`src/rtl/bin2bcd_seq.sv`:
```
// Sequential double-dabble converter: WIDTH-bit unsigned binary to four BCD digits.
// Digits are registered and change only on the commit edge; values above 9999 saturate to 9999.
`timescale 1ns/1ps
module bin2bcd_seq #(
  parameter int WIDTH = 14
) (
  input  logic             clk,
  input  logic             clr,
  input  logic             start,
  input  logic [WIDTH-1:0] bin,
  output logic [3:0]       dig1,
  output logic [3:0]       dig2,
  output logic [3:0]       dig3,
  output logic [3:0]       dig4,
  output logic             busy,
  output logic             done,
  output logic             ovf
);

  localparam int SW = 16 + WIDTH;

  typedef enum logic [1:0] {
    IDLE   = 2'd0,
    SHIFT  = 2'd1,
    COMMIT = 2'd2
  } state_t;

  state_t          state;
  logic [SW-1:0]   shreg;
  logic [SW-1:0]   corrected;
  logic [3:0]      cnt;
  logic            sat;

  // Add-3 correction on every BCD nibble in parallel, applied before each shift.
  generate
    for (genvar gi = 0; gi < 4; gi++) begin : g_adj
      logic [3:0] nib;
      assign nib = shreg[WIDTH + 4*gi +: 4];
      assign corrected[WIDTH + 4*gi +: 4] = (nib >= 4'd5) ? nib + 4'd3 : nib;
    end
  endgenerate

  assign corrected[WIDTH-1:0] = shreg[WIDTH-1:0];

  always_ff @(posedge clk or negedge clr) begin
    if (!clr) begin
      state <= IDLE;
      shreg <= '0;
      cnt   <= '0;
      sat   <= 1'b0;
      dig1  <= '0;
      dig2  <= '0;
      dig3  <= '0;
      dig4  <= '0;
      busy  <= 1'b0;
      done  <= 1'b0;
      ovf   <= 1'b0;
    end else begin
      done <= 1'b0;
      case (state)
        IDLE: begin
          if (start) begin
            shreg <= {16'd0, bin};
            sat   <= (32'(bin) > 32'd9999);
            cnt   <= '0;
            busy  <= 1'b1;
            state <= SHIFT;
          end
        end
        SHIFT: begin
          shreg <= {corrected[SW-2:0], 1'b0};
          cnt   <= cnt + 4'd1;
          if (cnt == 4'(WIDTH - 1)) begin
            state <= COMMIT;
          end
        end
        COMMIT: begin
          if (sat) begin
            dig4 <= 4'd9;
            dig3 <= 4'd9;
            dig2 <= 4'd9;
            dig1 <= 4'd9;
          end else begin
            dig4 <= shreg[SW-1  -: 4];
            dig3 <= shreg[SW-5  -: 4];
            dig2 <= shreg[SW-9  -: 4];
            dig1 <= shreg[SW-13 -: 4];
          end
          ovf   <= sat;
          done  <= 1'b1;
          busy  <= 1'b0;
          state <= IDLE;
        end
        default: begin
          state <= IDLE;
        end
      endcase
    end
  end

endmodule

```
`config.mk`:
```
export PLATFORM = ihp-sg13g2
export DESIGN_NAME = bin2bcd_seq
export DESIGN_NICKNAME = d
export VERILOG_FILES = /design/src/rtl/bin2bcd_seq.sv
export SDC_FILE = /design/constraint.sdc
export NUM_CORES = 1
export LEC_CHECK = 0
export BUFFER_PORTS_ARGS = -buffer_cell sg13g2_buf_2
export CAP_MARGIN = 40
export CORE_ASPECT_RATIO = 0.5
export CORE_MARGIN = 20
export CORE_UTILIZATION = 61
export CTS_CLUSTER_DIAMETER = 100
export DETAILED_ROUTE_END_ITERATION = 8
export GPL_TIMING_DRIVEN = 0
export PLACE_DENSITY_LB_ADDON = 0.1
export SYNTH_ARGS = -nofsm -noshare
export SYNTH_HDL_FRONTEND = slang
export SYNTH_SLANG_ARGS = --single-unit
```
`constraint.sdc`:
```
create_clock -name clk -period 3.1 [get_ports clk]
set_clock_uncertainty 0.15 [all_clocks]
set_input_delay 0.62 -clock clk [delete_from_list [all_inputs] [get_ports clk]]
set_output_delay 0.62 -clock clk [all_outputs]
set_load 0.1 [all_outputs]
```
---- Word level (Yosys, flattened, before mapping) ----
Index checks and enable logic that the tools add are counted.
word-level totals
  latch bits .............................. 0
  ROM bits ................................ 0
  memory bits (writable) .................. 0
  bits of input ports ..................... 17
  flip-flop bits (word level) ............. 56
  memories kept ........................... 0
operators by class
  $mul .................................... 0
  muxes and demuxes ....................... 18
  equal/unequal tests ..................... 5
  add/subtract/negate cells ............... 5
  bitwise operators ....................... 0
  shift-type cells ........................ 0
  divide/modulo/power cells ............... 0
  $lt $le $gt $ge ......................... 5
  reduce and logical (&&, ||, !) cells .... 7
operators by type and width
  operator                                              count
  case mux 30 bit (2 select lines)                      1
  two-way mux 4 bit                                     8
  two-way mux 30 bit                                    1
  >= comparator 4 x 3 -> 1 bit (second input constant)  4
  > comparator 14 bit (second input constant)           1
  adder 4 x 2 -> 4 bit (second input constant)          3
  case mux 4 bit (2 select lines)                       1
  AND reduction 2 bit                                   4
  adder 4 x 1 -> 4 bit (second input constant)          1
  == test 4 bit (second input constant)                 1
  two-way mux 2 bit                                     2
  inequality test 2 bit (second input constant)         2
  case mux 2 bit (2 select lines)                       1
  nonzero test 2 bit                                    2
  adder 3 x 2 -> 3 bit (second input constant)          1
  two-way mux 3 bit                                     1
  == test 2 x 1 -> 1 bit (second input constant)        1
  == test 2 bit (second input constant)                 1
  logical NOT 2 bit                                     1
  two-way mux 1 bit                                     2
  case mux 1 bit (2 select lines)                       1

---- Longest topological paths before layout ----
Gate-level depths: netlist of the first run.
  depth after elaboration ................. 3
  depth in mapped cells ................... 6
  mapped depth without buffers ............ 4

---- Least setup slack after synthesis of the first run ----
No wires, ideal clock.
  kind .................................... input -> register
  from .................................... input start
  to ...................................... register shreg[10]
  stages .................................. 4
  setup time .............................. 122 ps
  arrival ................................. 1044 ps
  data required time ...................... 2828 ps
  path slack .............................. 1784 ps
  buffers on the path ..................... 2
  path through ............................ o21ai_1 -> buf_4 -> buf_4 -> o21ai_1
between the ends
  longest elaborated chain between the ends .. 2
RTL lines
  element                                 RTL line  source
  start: declaration                      9         input logic start,
  inequality test 2 bit (no source line)  -
  AND reduction 2 bit (no source line)    -
  end signal: assignment                  63        shreg <= {16'd0, bin};
  end signal: assignment                  71        shreg <= {corrected[SW-2:0], 1'b0};
  end: declaration                        29        logic [SW-1:0] shreg;
No other way between the ends.
A chain may end at the register's enable or synchronous reset.

---- Final worst setup path of the first run ----
  from .................................... input start
  to ...................................... register shreg[28]
Same word-level chain as after synthesis.

==> results of run 1 <==
==> area by class of cell <==
cell class,instances,area [sq um]
Multi-Input combinational cell,192,1750
Clock buffer,9,131
Inverter,23,125
Timing Repair Buffer,58,484
Buffer,15,225
Fill cell,303,1670
Sequential cell,56,2740
==> worst max-delay path: cells and delay by family <==
kind | cells | cell delay, ns
compound gates | 2 | 0.27
buf+inv | 5 | 0.79
==> power by group through the flow <==
stage | Combinational, mW | Clock (mW) | Sequential [mW]
global placement | 0.982 | 0 | 1.53
floorplan | 0.512 | 0 | 1.80
CTS | 1.05 | 0.260 | 1.53
finish | 1.06 | 0.259 | 1.53
detailed placement | 1.04 | 0 | 1.54
global route | 1.14 | 0.280 | 1.56
==> cells in the mapped netlist, drive strengths merged <==
cell | count | share of area [%]
xnor2 | 3 | 0.90
nor3 | 15 | 2.8
nor2b | 5 | 1.0
nand4 | 2 | 0.45
inv | 23 | 2.6
a21oi | 27 | 5.1
a21o | 5 | 1.3
buf | 15 | 4.6
nand2 | 35 | 5.2
dfrbpq | 56 | 57
nor4 | 1 | 0.22
and2 | 14 | 2.6
a22oi | 12 | 2.7
nor2 | 12 | 1.8
o21ai | 39 | 7.3
and4 | 1 | 0.30
mux2 | 2 | 0.75
nand2b | 9 | 1.7
nand3b | 1 | 0.26
or2 | 4 | 0.75
nand3 | 5 | 0.94
==> routing by layer <==
metal / routed length (um) / share of wire [%] / GRT usage, %
Metal3: 4320 / 46 / 12.5
Metal4: 296 / 3.2 / 0.241
Metal5: 0 / 0 / 0
Metal2: 4670 / 50 / 18.2
==> per-stage QoR <==
step | instance area [sq um] | setup WS (ns) | hold slack, ns | utilization (%)
floorplan | 4840 | 1.78 | 0.112 | -
global placement | 5160 | 1.42 | 0.121 | 72.4
detailed placement | 5330 | 1.17 | 0.125 | 74.7
CTS | 5460 | 1.42 | 0.139 | 76.5
global route | 5460 | 1.34 | 0.157 | 76.5
finish | 5460 | 1.40 | 0.136 | 76.5
==> cells by family (layout without fill, tap and decap cells) <==
| logic type | Yosys count | after routing |
|---|---|---|
| buf+inv | 38 | 105 |
| compound gates | 83 | 83 |
| xor+xnor | 3 | 3 |
| simple gates | 104 | 104 |
| flops | 56 | 56 |
| mux | 2 | 2 |
==> flip-flops by register name, summed over array words and instances, names as in the netlist <==
| signal | cells |
|---|---|
| busy | 1 |
| cnt | 4 |
| dig1 | 4 |
| dig2 | 4 |
| dig3 | 4 |
| dig4 | 4 |
| done | 1 |
| ovf | 1 |
| sat | 1 |
| shreg | 30 |
| state | 2 |
==> final timing paths <==
check | start | end | slack (ns) | cells after the start
max in group asynchronous | clr | dig1[0] | 1.77 | 4
min | dig1[1] | dig1[1] | 0.14 | 2
min reg2reg | dig1[1] | dig1[1] | 0.14 | 2
max reg2reg | state[0] | shreg[17] | 1.52 | 7
max | start | shreg[28] | 1.40 | 7
min in group asynchronous | clr | shreg[18] | 0.54 | 2
==> reports/metrics.yaml, run 1 <==
clock_tree:
  clock_latency_ns: 0.24
  cts_setup_buffers: 0
  cts_resized: 0
  cts_buffer_depth: 2
  cts_tree: "done"
  cts_buffers: 9
  htree_num_levels: 3
  root_buffer: "buf_4"
  clk_pin_slew_ns: 0.05
  cts.sinks: 56
  hold_buffers: 0
timing:
  drv_fanout: 0
  hold_viol: 0
  slew_headroom_pct: 88.8
  worstMarginPinSlew_ns: 0.282
  fmax_ghz: 0.588
  drv_slew: 0
  finalSetupTns_ns: 0
  rsz0062_at_grt: "false"
  period_minus_slack_ns: 1.70
  fin_crit_sh_pct: 54.9
  setup_viol: 0
power_and_ir_drop:
  ir_drop_mv: 7.11
  p_seq_share_pct: 53.8
  fin_total_pwr_mw: 2.85
  power_density_nw_per_um2: 521
  combPwrFrac_pct: 37.1
  switching_share_pct: 34.8
  intPower_mw: 1.85
  clkPwrFrac_pct: 9.1
  cellLeakagePower_nw: 138
  switchingPower_uw: 991
final_layout:
  nNetsFinal: 372
  fin_cells: 353
  final_common_cell: "dfrbpq_1"
  area_growth_pct: 12.7
  drive_gt1_share_pct: 16.7
  diodes: 0
  layout_common_cells: "56 x dfrbpq_1, 43 x buf_2, 39 x o21ai_1"
logic_synthesis:
  synth_xor_area_share_pct: 0.899
  ys_seq_area_share_pct: 56.7
  synth_area_per_cell_sq_um: 16.9
  synth-simple-area-share_pct: 18.1
  synth_area_sq_um: 4840
  synth_comb_area_leader: "simple AND/OR/NAND/NOR gates"
  yosys_warnings: 1
  synth_compound_area_share_pct: 16.4
  synth_nets: 303
  syn_inst: 286
  yosys.cell_types.count: 26
  synth.area.mux_share_pct: 0.749
  ys_seq_elements: 56
setup_path:
  path_common_cell: "buf_1"
  crit_fanout: 8
  start_kind: "primary input"
  crit_chain: "buf_2 -> o21ai_1 -> buf_4 -> buf_1 -> buf_8 -> buf_1 -> a21o_1"
  slowest_delay_ns: 0.25
  crit_type: "primary input to flip-flop"
  endpoint_kind: "flip-flop"
  cpMaxStageDelayCell: "buf_1"
  worstPathArrival_ns: 1.67
  required_ns: 3.07
placed_design:
  port_buffers: 35
  place_congestion: 0.513
  dp_cells: 344
  dp_hpwl_mm: 6.93
floorplanning:
  core_sq_um: 7130
  fp.dieH_um: 103
  die_w_um: 166
  start_util_pct: 67.9
  die_area_sq_um: 17100
  boundaryPins: 36
  rows: 15
  tap_cells: 0
global_routing:
  grt_use_total_pct: 7.57
  grt_max_degree: 9
  grt-ovfl-total: 0
  grt_pass1_vias: 2296
  grt_pass1_wl_mm: 14.9
  antenna_found_initial: 0
route:
  drt_wl_total_mm: 9.29
  dr.pass1.iters: 4
  num_vias: 2262
  routedWlPerCell_um: 26.3
  detail_route.vias_per_cell: 6.41
  drc_errors: 0
  ant_nets: 0
  drtIter0Drc: 95
run:
  max_cap_violations: 0
outcome:
  status: "complete, no violations"
worst_hold_path:
  worstHoldPathType: "flip-flop to flip-flop"
Note: power is estimated with default switching activity, not from simulation.
==> run 2: changes to the inputs <==
--- a/config.mk
+++ b/config.mk
@@ -5,11 +5,12 @@
 export SDC_FILE = /design/constraint.sdc
 export NUM_CORES = 1
 export LEC_CHECK = 0
+export ABC_AREA = 1
 export BUFFER_PORTS_ARGS = -buffer_cell sg13g2_buf_2
 export CAP_MARGIN = 40
 export CORE_ASPECT_RATIO = 0.5
 export CORE_MARGIN = 20
-export CORE_UTILIZATION = 61
+export CORE_UTILIZATION = 57
 export CTS_CLUSTER_DIAMETER = 100
 export DETAILED_ROUTE_END_ITERATION = 8
 export GPL_TIMING_DRIVEN = 0
==> constraint.sdc (replaced) <==
create_clock -name clk -period 1.65 [get_ports clk]
set_clock_uncertainty 0.15 [all_clocks]
set_input_delay 0.33 -clock clk [delete_from_list [all_inputs] [get_ports clk]]
set_output_delay 0.33 -clock clk [all_outputs]
set_load 0.1 [all_outputs]
==> reports/metrics.yaml, run 2 <==
outcome:
  status: "complete, no violations"
setup_path:
  crit_fanout: 8
  worstPathArrival_ns: 1.39
  endpoint_kind: "flip-flop"
  path_delay_family: "buffers and inverters"
  reg2regPathDepth: 7
  start_kind: "flip-flop"
  startpoint: "state[0]"
  cpMaxStageDelayCell: "dfrbpq_1"
  crit_chain: "o21ai_1 -> buf_2 -> buf_1 -> buf_2 -> buf_1 -> nand2_1 -> o21ai_1"
  endpoint: "shreg[0]"
  slowest_delay_ns: 0.21
  r2r_slack_ns: 0.22
  r2r-start: "state[0]"
  r2r-end: "shreg[0]"
  cp.depth: 7
  worst-path-buf-inv: 4
  required_ns: 1.60
  crit_type: "flip-flop to flip-flop"
route:
  drc_errors: 0
  metal4_length_um: 128
  top_layer_used: "Metal5"
  dr.pass1.iters: 4
  ant_nets: 0
  wl_metal2_mm: 4.42
  detail_route.vias_per_cell: 6.03
  drt_wl_total_mm: 8.70
  drtIter0Drc: 135
  routedWlPerCell_um: 24.6
  wl_metal3_mm: 4.13
  num_vias: 2135
logic_synthesis:
  ys_top_cells_by_count: "68 x nand2_1, 56 x dfrbpq_1, 47 x inv_1"
  syn_inst: 289
  synth_compound_area_share_pct: 14.4
  ys_seq_area_share_pct: 59.2
  synthMostInstantiatedCell: "nand2_1"
  synth_nets: 306
  synth_top_area_share_pct: 59.2
  synth_xor_area_share_pct: 1.25
  synth_area_leaders: "dfrbpq_1 59%, nand2_1 11%, inv_1 5.5%"
  synth_area_sq_um: 4640
  synth_comb_area_leader: "simple AND/OR/NAND/NOR gates"
  synth_area_per_cell_sq_um: 16.0
  synth-simple-area-share_pct: 16.6
  yosys.cell_types.count: 19
  yosys_warnings: 1
  yosys.area.top_type: "dfrbpq_1"
  synth.area.mux_share_pct: 0
  ys_seq_elements: 56
  synth-main-ff-cell: "dfrbpq_1"
timing:
  period_minus_slack_ns: 1.43
  slew_headroom_pct: 90.7
  finalSetupTns_ns: 0
  setup_viol: 0
  hold_viol: 0
  worstMarginPinSlew_ns: 0.234
  drv_slew: 0
  rsz0062_at_grt: "false"
  fmax_ghz: 0.698
  setup_slack_ns: 0.218
  whs_ns: 0.125
  fin_crit_sh_pct: 86.8
  drv_fanout: 0
final_layout:
  fin_util_pct: 68.1
  regMostFlops: "shreg"
  final_common_cell: "nand2_1"
  diodes: 0
  nNetsFinal: 373
  layout_common_cells: "68 x nand2_1, 56 x dfrbpq_1, 47 x inv_1"
  drive_gt1_share_pct: 16.9
  area_growth_pct: 13.0
  largest_register_ffs: 30
global_routing:
  antenna_found_initial: 0
  grt-ovfl-total: 0
  grt_max_degree: 9
  grt_use_total_pct: 7.06
  grt_pass1_wl_mm: 13.9
  grt_pass1_vias: 2231
worst_hold_path:
  worstHoldPathType: "primary input to flip-flop"
floorplanning:
  fp.dieH_um: 104
  core_sq_um: 7690
  rows: 16
  boundaryPins: 36
  die_area_sq_um: 17400
  tap_cells: 0
  start_util_pct: 60.3
  die_w_um: 168
power_and_ir_drop:
  power_density_nw_per_um2: 1020
  ir_drop_mv: 16.0
  cellLeakagePower_nw: 177
placed_design:
  dp_slack_ns: 0.0520
  dp_hpwl_mm: 6.82
  port_buffers: 35
  place_congestion: 0.505
clock_tree:
  cts_tree: "done"
  htree_num_levels: 3
  clk_pin_slew_ns: 0.05
  root_buffer: "buf_4"
  cts_buffer_depth: 2
  cts_resized: 0
  cts_setup_buffers: 0
  cts_buffers: 9
  hold_buffers: 0
  clock_latency_ns: 0.24
  cts.sinks: 56
run:
  max_cap_violations: 0
==> run 2: cell count changes after synthesis, sizes merged, moves of 5 or more <==
| cell | previous run | this run |
|---|---|---|
| nand2 | 35 | 68 |
| inv | 23 | 52 |
| nor3 | 15 | 1 |
| and2 | 14 | 1 |
| o21ai | 39 | 26 |
| nand3 | 5 | 15 |
| a22oi | 12 | 21 |
| nand2b | 9 | 0 |
| a21oi | 27 | 21 |
| buf | 15 | 10 |
| nor2b | 5 | 0 |
==> run 2: logic make-up (layout without fill, tap and decap cells) <==
family / Yosys count / after routing
compound gates: 69 / 69
xor+xnor: 4 / 4
buf+inv: 62 / 127
flops: 56 / 56
simple gates: 98 / 98
==> run 2: layer usage <==
layer   global-route usage [%]  vias to the layer above
Metal1                       -                     1114
Metal2                    17.3                      965
Metal3                    11.7                       54
Metal4                       0                        2
Metal5                       0                        -
==> run 2: worst min-delay path, delay by kind of cell <==
family | cells | cell delay (ns)
AND/OR/NAND/NOR | 2 | 0.08
buffers and inverters | 1 | 0.07
==> run 2: where the power goes <==
group / internal [mW] / switching, mW
combinational: 0.555 / 1.41
clock: 0.201 / 0.282
sequential: 2.69 / 0.233
total: 3.44 / 1.92
==> run 2: layout make-up <==
| class | instances | area [sq um] |
|---|---|---|
| sequential | 56 | 2740 |
| fill | 405 | 2460 |
| multi-input combinational | 171 | 1500 |
| timing repair buffer | 56 | 470 |
| inverter | 52 | 296 |
| clock buffer | 9 | 131 |
| buffer | 10 | 102 |
==> run 2: how the worst min path moves through the flow <==
| stage | startpoint | end | cells past startpoint | slack (ns) |
|---|---|---|---|---|
| 2_1_floorplan | shreg[0] | shreg[0] | 2 | 0.12 |
| 3_3_place_gp | ovf | ovf | 2 | 0.13 |
| 3_5_place_dp | ovf | ovf | 2 | 0.13 |
| 4_1_cts | bin[13] | sat | 3 | 0.11 |
| 5_1_grt | bin[0] | shreg[0] | 3 | 0.12 |
| 6_report | bin[13] | sat | 3 | 0.12 |
==> run 2: stage by stage <==
step           instance area, sq um  instances  power (mW)
3_5_place_dp                   5110        345        4.90
3_3_place_gp                   4950        324        4.76
4_1_cts                        5240        354        5.37
2_1_floorplan                  4640        289        4.37
6_report                       5240        354        5.36
5_1_grt                        5240        354        5.63
==> run 3: changes to the inputs <==
--- a/config.mk
+++ b/config.mk
@@ -15,6 +15,7 @@
 export DETAILED_ROUTE_END_ITERATION = 8
 export GPL_TIMING_DRIVEN = 0
 export PLACE_DENSITY_LB_ADDON = 0.1
+export RECOVER_POWER = 100
 export SYNTH_ARGS = -nofsm -noshare
 export SYNTH_HDL_FRONTEND = slang
 export SYNTH_SLANG_ARGS = --single-unit
==> reports/metrics.yaml, run 3 (same netlist as run 2, synthesis figures left out) <==
outcome:
  status: "complete, no violations"
power_and_ir_drop:
  combPwrFrac_pct: 35.9
  switchingPower_mw: 1.92
  clkPwrFrac_pct: 9.1
  power_density_nw_per_um2: 1030
  intPower_mw: 3.39
  switching_share_pct: 36.2
  ir_drop_mv: 10.5
  cellLeakagePower_nw: 176
  fin_total_pwr_mw: 5.31
  p_seq_share_pct: 54.9
clock_tree:
  clock_latency_ns: 0.24
  cts_setup_buffers: 0
  root_buffer: "buf_4"
  cts_resized: 0
  cts_buffers: 9
  cts.sinks: 56
  htree_num_levels: 3
  cts_buffer_depth: 2
  cts_tree: "done"
  hold_buffers: 0
  clk_pin_slew_ns: 0.06
final_layout:
  area_growth_pct: 11.4
  final_cell_area_sq_um: 5170
  layout_common_cells: "68 x nand2_1, 56 x dfrbpq_1, 51 x inv_1"
  regMostFlops: "shreg"
  largest_register_ffs: 30
  fin_cells: 354
  nNetsFinal: 373
  nFillCells: 420
  diodes: 0
  drive_gt1_share_pct: 8.47
  final_common_cell: "nand2_1"
timing:
  slew_headroom_pct: 82.6
  rsz0062_at_grt: "false"
  setup_slack_ns: 0.206
  drv_fanout: 0
  drv_slew: 0
  period_minus_slack_ns: 1.44
  worstMarginPinSlew_ns: 0.436
  fmax_ghz: 0.693
  fin_crit_sh_pct: 87.5
  finalSetupTns_ns: 0
  setup_viol: 0
  hold_viol: 0
route:
  drt_wl_total_mm: 8.66
  num_vias: 2135
  dr.pass1.iters: 4
  drtIter0Drc: 112
  routedWlPerCell_um: 24.5
  drc_errors: 0
  detail_route.vias_per_cell: 6.03
  ant_nets: 0
setup_path:
  r2r_slack_ns: 0.21
  crit_chain: "o21ai_1 -> buf_1 -> buf_1 -> buf_2 -> buf_1 -> nand2_1 -> o21ai_1"
  crit_fanout: 8
  cpMaxStageDelayCell: "dfrbpq_1"
  start_kind: "flip-flop"
  slowest_delay_ns: 0.21
  path_common_cell: "buf_1"
  endpoint_kind: "flip-flop"
  worstPathArrival_ns: 1.39
  crit_type: "flip-flop to flip-flop"
  reg2regPathDepth: 7
  r2r-end: "shreg[0]"
  required_ns: 1.60
  r2r-start: "state[0]"
floorplanning:
  rows: 16
  core_sq_um: 7690
  tap_cells: 0
  die_w_um: 168
  boundaryPins: 36
  start_util_pct: 60.3
  fp.dieH_um: 104
  die_area_sq_um: 17400
worst_hold_path:
  worst_hold_startpoint: "bin[13]"
  hold_end: "sat"
  worstHoldPathType: "primary input to flip-flop"
  whs_path_depth: 3
placed_design:
  dp_slack_ns: 0.0520
  place_congestion: 0.505
  dp_hpwl_mm: 6.82
  dp_cells: 345
  placed_cell_area_sq_um: 5110
  port_buffers: 35
global_routing:
  antenna_found_initial: 0
  grt_pass1_vias: 2231
  grt_max_degree: 9
  grt_use_total_pct: 7.06
  grt-ovfl-total: 0
  grt_pass1_wl_mm: 13.9
run:
  max_cap_violations: 0
-- run 3: changes by cell type in the layout (fill, tap and decap cells not counted) --
cell / previous run / this run
buf_1: 23 / 48
buf_2: 42 / 18
buf_8: 1 / 0
inv_1: 47 / 51
inv_2: 4 / 0
nor2_1: 7 / 8
nor2_2: 3 / 2
-- run 3: metrics by stage --
stage	hold slack, ns	utilization, %
floorplan	0.118	-
global placement	0.125	64.4
detailed placement	0.128	66.4
CTS	0.113	68.1
global route	0.122	67.1
finish	0.126	67.1
-- run 3: worst max-delay path by stage --
| stage | startpoint | to | slack [ns] | cells past startpoint |
|---|---|---|---|---|
| 4_1_cts | state[0] | shreg[0] | 0.23 | 7 |
| 3_5_place_dp | start | shreg[27] | 0.05 | 8 |
| 6_report | state[0] | shreg[0] | 0.21 | 7 |
| 2_1_floorplan | start | shreg[0] | 0.61 | 5 |
| 5_1_grt | state[1] | shreg[0] | 0.11 | 8 |
| 3_3_place_gp | clr | dig1[0] | 0.24 | 1 |
-- run 3: cell type report --
cell class	instances	area (sq um)	area share, %
Timing Repair Buffer	56	434	8.39
Buffer	10	78.0	1.51
Sequential cell	56	2740	53.1
Multi-Input combinational cell	171	1490	28.9
Clock buffer	9	131	2.53
Inverter	52	288	5.58
-- run 3: power by group through the flow --
stage / logic, mW / registers [mW] / clock network [mW]
final: 1.91 / 2.92 / 0.484
after detailed placement: 1.96 / 2.94 / 0
after floorplan: 0.858 / 3.52 / 0
after global placement: 1.84 / 2.92 / 0
after global routing: 2.08 / 2.96 / 0.531
after CTS: 1.96 / 2.92 / 0.490
-- run 3: critical path: cells and delay by family, from the launching register on --
kind	cells	cell delay, ns
AO/OA/AOI/OAI	2	0.19
buffers and inverters	4	0.65
flip-flops	1	0.21
AND/OR/NAND/NOR	1	0.09
-- run 3: layer usage --
metal   routed length [um]  vias to the layer above  global-route usage, %  part of all wire, %
Metal4                 112                        0                      0                  1.3
Metal2                4410                      978                   17.3                   51
Metal1                   -                     1113                      -                    -
Metal3                4130                       44                   11.7                   48
Metal5                   0                        -                      0                    0
